## config.mk

```make
export PLATFORM = asap7
export DESIGN_NAME = atctlc2axi500_skid_buffer
export DESIGN_NICKNAME = d
export VERILOG_FILES = /design/src/rtl/atctlc2axi500_skid_buffer.sv
export SDC_FILE = /design/constraint.sdc
export NUM_CORES = 1
export LEC_CHECK = 0
export BUFFER_PORTS_ARGS = -buffer_cell BUFx2_ASAP7_75t_R
export CORE_UTILIZATION = 35
export CORNER = TC
export CTS_CLUSTER_DIAMETER = 5
export DETAILED_ROUTE_END_ITERATION = 10
export HOLD_SLACK_MARGIN = 5.0
export SYNTH_ARGS = -nofsm -noshare
export SYNTH_HDL_FRONTEND = slang
export SYNTH_SLANG_ARGS = --single-unit
```

## constraint.sdc

```tcl
# times in ps, capacitances in fF
create_clock -name clk -period 248 [get_ports clk]
set_input_delay 12.4 -clock clk [delete_from_list [all_inputs] [get_ports clk]]
set_output_delay 12.4 -clock clk [all_outputs]
set_load 3 [all_outputs]
```

## src/rtl/atctlc2axi500_skid_buffer.sv

```systemverilog
// Two-entry registered skid buffer for the TLC-to-AXI500 crossing.
// Every output comes straight from a flop, so neither valid/data nor ready is combinational.
module atctlc2axi500_skid_buffer #(
    parameter int DW          = 32,
    parameter int RAR_SUPPORT = 0
) (
    input  logic          clk,
    input  logic          reset,
    input  logic          i_valid,
    output logic          i_ready,
    input  logic [DW-1:0] din,
    output logic          o_valid,
    input  logic          o_ready,
    output logic [DW-1:0] dout,
    output logic [1:0]    o_count
);

    typedef enum logic [1:0] {
        EMPTY = 2'd0,
        BUSY  = 2'd1,
        FULL  = 2'd2
    } state_t;

    state_t          state_q;
    state_t          state_d;
    logic            in_hs;
    logic            out_hs;
    logic            load_out_din;
    logic            load_out_skid;
    logic            load_skid;
    logic            valid_d;
    logic            ready_d;
    logic [1:0]      count_d;
    logic [DW-1:0]   out_r;
    logic [DW-1:0]   skid_r;

    assign in_hs  = i_valid & i_ready;
    assign out_hs = o_valid & o_ready;
    assign dout   = out_r;

    always_ff @(posedge clk) begin
        if (reset) begin
            state_q <= EMPTY;
        end else begin
            state_q <= state_d;
        end
    end

    // Next state plus the data-register load strobes; every strobe requires a handshake.
    always_comb begin
        state_d       = state_q;
        load_out_din  = 1'b0;
        load_out_skid = 1'b0;
        load_skid     = 1'b0;
        case (state_q)
            EMPTY: begin
                if (in_hs) begin
                    load_out_din = 1'b1;
                    state_d      = BUSY;
                end
            end
            BUSY: begin
                if (in_hs && out_hs) begin
                    load_out_din = 1'b1;
                end else if (in_hs) begin
                    load_skid = 1'b1;
                    state_d   = FULL;
                end else if (out_hs) begin
                    state_d = EMPTY;
                end
            end
            FULL: begin
                if (out_hs) begin
                    load_out_skid = 1'b1;
                    state_d       = BUSY;
                end
            end
            default: state_d = EMPTY;
        endcase
    end

    // Flag values are decoded from the next state so they can be registered alongside it.
    always_comb begin
        valid_d = 1'b0;
        ready_d = 1'b1;
        count_d = 2'd0;
        case (state_d)
            BUSY: begin
                valid_d = 1'b1;
                ready_d = 1'b1;
                count_d = 2'd1;
            end
            FULL: begin
                valid_d = 1'b1;
                ready_d = 1'b0;
                count_d = 2'd2;
            end
            default: begin
                valid_d = 1'b0;
                ready_d = 1'b1;
                count_d = 2'd0;
            end
        endcase
    end

    always_ff @(posedge clk) begin
        if (reset) begin
            o_valid <= 1'b0;
            i_ready <= 1'b1;
            o_count <= 2'd0;
        end else begin
            o_valid <= valid_d;
            i_ready <= ready_d;
            o_count <= count_d;
        end
    end

    // Without RAR_SUPPORT the payload flops keep their contents through reset.
    generate
        if (RAR_SUPPORT != 0) begin : g_rar
            always_ff @(posedge clk) begin
                if (reset) begin
                    out_r  <= '0;
                    skid_r <= '0;
                end else begin
                    if (load_out_din) begin
                        out_r <= din;
                    end else if (load_out_skid) begin
                        out_r <= skid_r;
                    end
                    if (load_skid) begin
                        skid_r <= din;
                    end
                end
            end
        end else begin : g_norar
            always_ff @(posedge clk) begin
                if (!reset) begin
                    if (load_out_din) begin
                        out_r <= din;
                    end else if (load_out_skid) begin
                        out_r <= skid_r;
                    end
                    if (load_skid) begin
                        skid_r <= din;
                    end
                end
            end
        end
    endgenerate

endmodule

```

; Word level (Yosys, flattened, before mapping)
; Index checks and enable logic that the tools add are counted.
[classes]
n_eq_ne = 4
mux = 18
bitwise = 3
reduce_logical = 6
[ops]
columns = cell, count
row1 = two-way mux 32 bit, 2
row2 = two-way mux 2 bit, 5
row3 = two-way mux 1 bit, 8
row4 = case mux 2 bit (3 select lines), 1
row5 = equality test 2 x 1 -> 1 bit (second input constant), 2
row6 = equality test 2 bit (second input constant), 2
row7 = case mux 2 bit (2 select lines), 1
row8 = AND reduction 2 bit, 2
row9 = bitwise AND 1 bit, 2
row10 = zero test 2 bit, 1
row11 = case mux 1 bit (2 select lines), 1
row12 = nonzero test 2 bit, 1
row13 = OR reduction 2 bit, 1
row14 = logical AND 1 bit, 1
row15 = inverter 1 bit, 1
[word_totals]
ff_bits = 70
input_bits = 36
output_inout_bits = 36
wordCells = 37

; Logic depth before layout (Yosys ltp)
; Gate-level depths: netlist (run 1).
[logic_depth]
word_depth = 8
mapped_depth = 6

; Worst setup path before layout (run 1)
; Ideal clock, no wire load.
[synth_path]
path_kind = flip-flop to flip-flop
start = reg state_q[1]
end = reg skid_r[22]
setup_ps = 21.2
arrival_time_ps = 200.9
required_time_ps = 226.8
setup_slack_ps = 25.9
path_stages_with_launch = 7
period_less_slack_ps = 222.1
path_cell_list = DFFHQNx1 -> INVx2 -> OR4x1 -> BUFx3 -> BUFx3 -> OR3x1 -> OAI21x1
[synth_between]
elab_chain_cells = 3
[synth_lines]
columns = item, line
row1 = from (decl), 24  ; state_t state_q;
row2 = from (signal assigned), 45  ; state_q <= state_d;
row3 = equality test 2 x 1 -> 1 bit, 55  ; case (state_q)
row4 = two-way mux 1 bit, 55
row5 = AND reduction 2 bit (no source line), -
row6 = to (signal assigned), 145  ; skid_r <= din;
row7 = to (decl), 35  ; logic [DW-1:0] skid_r;
; Every way passes these cells.
; A chain may end at the register's enable or synchronous reset.

; Final worst setup path (run 1)
[layout_path]
start = reg state_q[1]
end = reg skid_r[17]
; Same word-level chain as after synthesis.

==> results of run 1 <==
[repair_timing]
item / 4_1_cts / 5_1_grt
endpoints found under the hold margin: 68 / 0
setup buffers: 0 / 0
hold buffers: 68 / 0
[synthesized netlist by cell type]
library cell	n	area share [%]
AND5x2	1	0.67
NOR2x2	1	0.34
AOI21x1	4	1.1
OR4x1	2	0.47
OR3x1	32	6.5
INVx1	68	6.9
NAND2x1	4	0.81
AO21x1	3	0.61
OAI21x1	32	8.6
AOI221x1	32	15
AND2x2	34	6.9
BUFx2	7	1.2
INVx4	1	0.20
BUFx3	10	2.0
BUFx6f	3	1.0
INVx2	3	0.40
AND4x1	1	0.24
DFFHQNx1	70	47
[stage by stage]
stage          std cells  utilization (%)
3_3_place_gp         453             42.3
6_report             537             48.0
2_1_floorplan        308                -
3_5_place_dp         453             42.3
4_1_cts              537             48.0
5_1_grt              537             48.0
[registers in the layout, summed over array words and instances (netlist names)]
name	flops
i_ready	1
dout	32
skid_r	32
o_valid	1
state_q	2
o_count	2
[routing by layer]
metal	global-route usage (%)	part of all wire [%]	vias up
M4	2.28	6.3	53
M7	0	0	-
M2	12.5	40	1581
M6	0	0	0
M1	-	-	1299
M3	12.5	48	122
M5	3.33	5.7	0
[kinds of logic (layout without fill, tap and decap cells)]
group,after synthesis,in the layout
AO/OA/AOI/OAI,71,71
buffers and inverters,92,241
flip-flops,70,70
AND/OR/NAND/NOR,75,75
[power groups by stage]
stage          Sequential (mW)  Combinational (mW)  Clock [mW]
5_1_grt                  0.617               0.281       0.264
3_5_place_dp             0.625               0.250           0
2_1_floorplan            0.615               0.178           0
6_report                 0.608               0.265       0.249
4_1_cts                  0.610               0.268       0.253
3_3_place_gp             0.624               0.247           0
[layout make-up]
class | instances | area (um2) | share of cell area, %
flip-flops and latches | 70 | 20.4 | 35.6
multi-input cells | 146 | 17.9 | 31.1
repair buffers | 153 | 11.6 | 20.3
inverters | 72 | 3.24 | 5.64
well taps | 80 | 2.33 | 4.07
clock buffers | 12 | 1.55 | 2.69
clock inverters | 4 | 0.321 | 0.559
[worst max-delay path, stage by stage, from the launching register on]
cell and delay [ps]:
DFFHQNx1 60, INVx2 11, OR4x1 51, BUFx6f 33, NOR2x2 13, BUFx3 38, OAI21x1 16
[worst min-delay path by stage]
stage                              end  slack, ps  cells past startpoint
floorplan           o_valid$_SDFF_PP0_          7                      1
global placement    o_valid$_SDFF_PP0_         30                      2
detailed placement  o_valid$_SDFF_PP0_         31                      2
CTS                 o_valid$_SDFF_PP0_          8                      5
global route         dout[6]$_DFFE_PP_          6                      5
finish               dout[0]$_DFFE_PP_          9                      5
==> flow_summary_export.csv, run 1 <==
group,metric,value,unit
worst_setup_path,worst_ep_required_time,304,ps
die,rows,40,
placement,dp_hpwl,580,um
routing,m2_length,329,um
clocking,clk_latency,62,ps
pwr,power_leakage,47.2,nW
worst_setup_path,rr_startpoint,"state_q[1]$_SDFF_PP0_",
pwr,ir_drop,9.60,mV
pwr,switching_share,30.3,%
timing,setup_viol,0,
grt,grt-ovfl-total,0,
routing,via_per_inst,5.69,
worst_setup_path,arrival,292,ps
placement,post-place-ws,20.0,ps
timing,period_needed,236,ps
final_layout,fin_nets,488,
timing,finalHoldViolations,0,
timing,holdWs,9.08,ps
pwr,p_int,781,uW
worst_setup_path,start_kind,"flip-flop",
final_layout,fillerInstances,625,
worst_setup_path,rrSetupSlack,12,ps
routing,wl_m3,394,um
outcome,status,"finished clean",
pwr,p_clk_share,22.2,%
final_layout,finish.instance_area,57.4,um2
clocking,clock_sinks,70,
synthesis,synth-compound-area-share,25.4,%
pwr,power_frac_comb,23.6,%
worst_setup_path,endpoint,"skid_r[17]$_DFFE_PP_",
clocking,cts-root-buf,"BUFx4",
synthesis,synth_comb_area_leader,"compound AO/OA/AOI/OAI gates",
worst_setup_path,crit_fanout,17,
die,die_w,13.1,um
pwr,seqPwrFrac,54.2,%
routing,first_pass_iters,4,
synthesis,ys_ff_latch,70,
final_layout,syn_to_final_growth,32.4,%
worst_setup_path,crit_start,"state_q[1]$_SDFF_PP0_",
clocking,cts_resized,0,
synthesis,netlist-cell-type-count,18,
timing,rsz0062_at_grt,"no",
clocking,cts_tree,"done",
synthesis,synth_seq_area_share,47.1,%
die,num_io_pins,72,
pwr,power_switching,340,uW
die,die_h,13.1,um
grt,grt_max_degree,33,
timing,max_slew.worst_pin.slew,64.3,ps
routing,post_drt_wl_per_cell,1.53,um
timing,drv_slew,0,
timing,relSlewSlack,79.9,%
clocking,h-tree-depth,3,
routing,vias,3055,
clocking,clk_pin_slew_worst_paths,24,ps
synthesis,synthXorXnorAreaFrac,0,%
timing,timing.fmax,4.24,GHz
pwr,p_per_area,19600,nW/um2
worst_setup_path,worstSetupPathType,"flip-flop to flip-flop",
placement,gp_congestion,0.511,
worst_setup_path,end_kind,"flip-flop",
worst_setup_path,timing.rr.end,"skid_r[17]$_DFFE_PP_",
timing,tns,0,ps
die,coreArea,120,um2
synthesis,synth_nets,344,
synthesis,synth_cells,308,
final_layout,antenna_cells,0,
clocking,clockBufferDepth,2,
grt,grt_use_total,6.26,%
timing,skew,3.82,ps
min_path,hold_path_class,"input pin to flip-flop",
placement,place_area,50.5,um2
worst_setup_path,worst_r2r_path_depth,6,
synthesis,ys_warn_count,1,
clocking,cts_buffers,9,
min_path,min-delay-start,"din[0]",
timing,setup_ws,12.2,ps
run,cap_violations,0,
timing,period_share,95.1,%
synthesis,synth-simple-area-share,15.8,%
routing,drc,0,
synthesis,synthAdderAreaFrac,0,%
final_layout,drive_gt1_share,45.7,%
grt,grt_pass1_wl,1420,um
routing,wl_m4,52,um
grt,grt_pass1_vias,3224,
synthesis,netlist_area,43.3,um2
synthesis,syn_avg_cell_area,0.141,um2
pwr,totalPowerFinal,1.12,mW
final_layout,final_cell_mix,"140 x BUFx2, 70 x DFFHQNx1, 68 x INVx1",
placement,numPortBuffers,71,
final_layout,mostFrequentLayoutCell,"BUFx2",
routing,drtIter0Drc,38,
die,initial_core_util,36.2,%
die,die-area,172,um2
routing,wl,823,um
routing,antenna_left,0,
No activity file was read; power rests on OpenSTA's default activity.
==> run 2: changes to the inputs <==
Settings changed: ABC_AREA set to 1, CORE_ASPECT_RATIO set to 0.7, HOLD_SLACK_MARGIN 5.0 to unset.
==> flow_summary_export.csv, run 2 <==
group,metric,value,unit
outcome,status,"finished clean",
timing,timing.fmax,4.12,GHz
die,die_w,16.9,um
clocking,clock_sinks,70,
synthesis,netlist-cell-type-count,18,
routing,post_drt_wl_per_cell,1.57,um
min_path,holdPathEnd,"o_count[1]$_SDFF_PP0_",
grt,grt-ovfl-total,0,
worst_setup_path,arrival,300,ps
synthesis,yosysMostFrequentCell,"INVx1",
routing,drc,0,
worst_setup_path,worstSetupPathType,"flip-flop to flip-flop",
timing,relSlewSlack,74.0,%
clocking,cts-root-buf,"BUFx4",
worst_setup_path,crit_chain,"INVx2 -> AOI21x1 -> AND2x4 -> NAND2x1 -> BUFx10 -> NAND2x1 -> OAI21x1",
clocking,cts_tree,"done",
routing,wl_m4,93,um
final_layout,fin_nets,613,
grt,grt_max_degree,34,
grt,grt_pass1_wl,1700,um
die,die-area,210,um2
worst_setup_path,start_kind,"flip-flop",
synthesis,ys_warn_count,1,
routing,drtIter0Drc,40,
routing,wl_m3,455,um
synthesis,synth_top_area_share,37.5,%
final_layout,final_cells,658,
routing,via_per_inst,5.89,
pwr,power_leakage,53.7,nW
timing,setup_ws,5.51,ps
timing,period_needed,242,ps
die,initial_core_util,35.7,%
timing,max_slew.worst_pin.slew,83.1,ps
routing,m2_length,448,um
die,coreArea,152,um2
timing,finalHoldViolations,0,
grt,grt_use_total,6.31,%
final_layout,final_cell_mix,"138 x BUFx2, 95 x INVx1, 74 x AOI21x1",
final_layout,mostFrequentLayoutCell,"BUFx2",
routing,antenna_left,0,
worst_setup_path,worst_r2r_path_depth,7,
synthesis,synth_commonest_cells,"97 x INVx1, 74 x AOI21x1, 70 x DFFHQNx1",
placement,post-place-ws,4.78,ps
grt,use_m4,3.33,%
synthesis,syn_avg_cell_area,0.124,um2
timing,drv_slew,0,
clocking,cts_buffers,9,
synthesis,ys.flop_type,"DFFHQNx1",
grt,grt_use_m3,11.5,%
grt,use_m2,14.3,%
die,num_io_pins,72,
synthesis,synth_area_leaders,"DFFHQNx1 37%, AOI21x1 16%, NOR3x1 9.1%",
timing,skew,2.58,ps
worst_setup_path,crit_top_cell,"NAND2x1",
die,rows,38,
routing,wl,1030,um
worst_setup_path,rr_startpoint,"o_valid$_SDFF_PP0_",
synthesis,async_flop_share,0,%
clocking,clockBufferDepth,2,
final_layout,fin_util,45.1,%
die,die_h,12.4,um
timing,period_share,97.8,%
run,cap_violations,0,
clocking,clk_pin_slew_worst_paths,21,ps
min_path,whs_path_depth,5,
final_layout,drive_gt1_share,34.7,%
worst_setup_path,crit_slowest_cell,"DFFHQNx1",
placement,dp_hpwl,730,um
placement,placed_cells,576,
worst_setup_path,cp_slowest_stage_delay,62,ps
worst_setup_path,worst_ep_required_time,305,ps
synthesis,synth_nets,475,
synthesis,synth_cells,439,
grt,grt_busiest_layer,"M2",
pwr,totalPowerFinal,1.51,mW
grt,grt_pass1_vias,3831,
worst_setup_path,timing.rr.end,"skid_r[22]$_DFFE_PP_",
clocking,clk_latency,62,ps
worst_setup_path,rrSetupSlack,6,ps
synthesis,ys_ff_latch,70,
placement,gp_congestion,0.531,
min_path,min-delay-start,"reset",
timing,holdWs,4.36,ps
min_path,hold_path_class,"input pin to flip-flop",
synthesis,synth_seq_area_share,37.5,%
worst_setup_path,crit_fanout,30,
pwr,ir_drop,6.40,mV
routing,vias,3877,
timing,setup_viol,0,
pwr,p_per_area,22000,nW/um2
synthesis,yosysTopAreaCell,"DFFHQNx1",
synthesis,netlist_area,54.5,um2
placement,numPortBuffers,71,
clocking,h-tree-depth,3,
final_layout,syn_to_final_growth,26.1,%
final_layout,antenna_cells,0,
worst_setup_path,end_kind,"flip-flop",
routing,first_pass_iters,4,
run 2: metal layers:
layer / part of all wire [%] / up-vias
M5: 3.3 / 0
M1: - / 1642
M4: 9.0 / 43
M7: 0 / -
M6: 0 / 0
M2: 43 / 2038
M3: 44 / 154
run 2: kinds of logic (layout without fill, tap and decap cells):
family	count (synthesis)	after routing	share of synthesized area (%)
buf+inv	128	271	12.9
simple gates	101	101	20.6
compound gates	140	140	29.0
flops	70	70	37.5
run 2: timing repair:
action | 4_1_cts | 5_1_grt
endpoints found under the setup margin | 0 | 19
hold buffers | 65 | 0
resized for setup | 0 | 5
setup buffers | 0 | 1
endpoints found under the hold margin | 60 | 0
run 2: how the worst max path moves through the flow:
| stage | from | to | slack [ps] |
|---|---|---|---|
| final | o_valid$_SDFF_PP0_ | skid_r[22]$_DFFE_PP_ | 6 |
| after global routing | state_q[1]$_SDFF_PP0_ | dout[9]$_DFFE_PP_ | -0.8 |
| after CTS | o_valid$_SDFF_PP0_ | dout[6]$_DFFE_PP_ | 8 |
| after detailed placement | o_valid$_SDFF_PP0_ | dout[6]$_DFFE_PP_ | 5 |
| after global placement | state_q[1]$_SDFF_PP0_ | dout[8]$_DFFE_PP_ | 8 |
| after floorplan | o_valid$_SDFF_PP0_ | skid_r[22]$_DFFE_PP_ | 0.5 |
run 2: layout make-up:
| type | instances | area, um2 |
|---|---|---|
| clock buffers | 16 | 2.23 |
| fillers | 761 | 83.7 |
| inverters | 100 | 4.46 |
| multi-input cells | 241 | 27.0 |
| flip-flops and latches | 70 | 20.4 |
| well taps | 76 | 2.22 |
| repair buffers | 155 | 12.4 |
run 2: stage by stage:
| stage | cell area, um2 | TNS, ps |
|---|---|---|
| 2_1_floorplan | 54.5 | 0 |
| 4_1_cts | 68.4 | 0 |
| 5_1_grt | 68.7 | -1.08 |
| 3_3_place_gp | 61.5 | 0 |
| 6_report | 68.7 | 0 |
| 3_5_place_dp | 61.5 | 0 |
run 2: report_power, final:
part	internal [mW]	switching (mW)	leakage [nW]
clock network	0.170	0.117	2.98
logic	0.255	0.374	34.8
registers	0.554	0.0426	16.0
total	0.979	0.534	53.7
run 2: critical path, delay by kind of cell (launching register included):
kind | cells | cell delay, ps
AOI/OAI and AO/OA | 2 | 43
buffers and inverters | 2 | 50
DFF | 1 | 62
and+or+nand+nor | 3 | 69
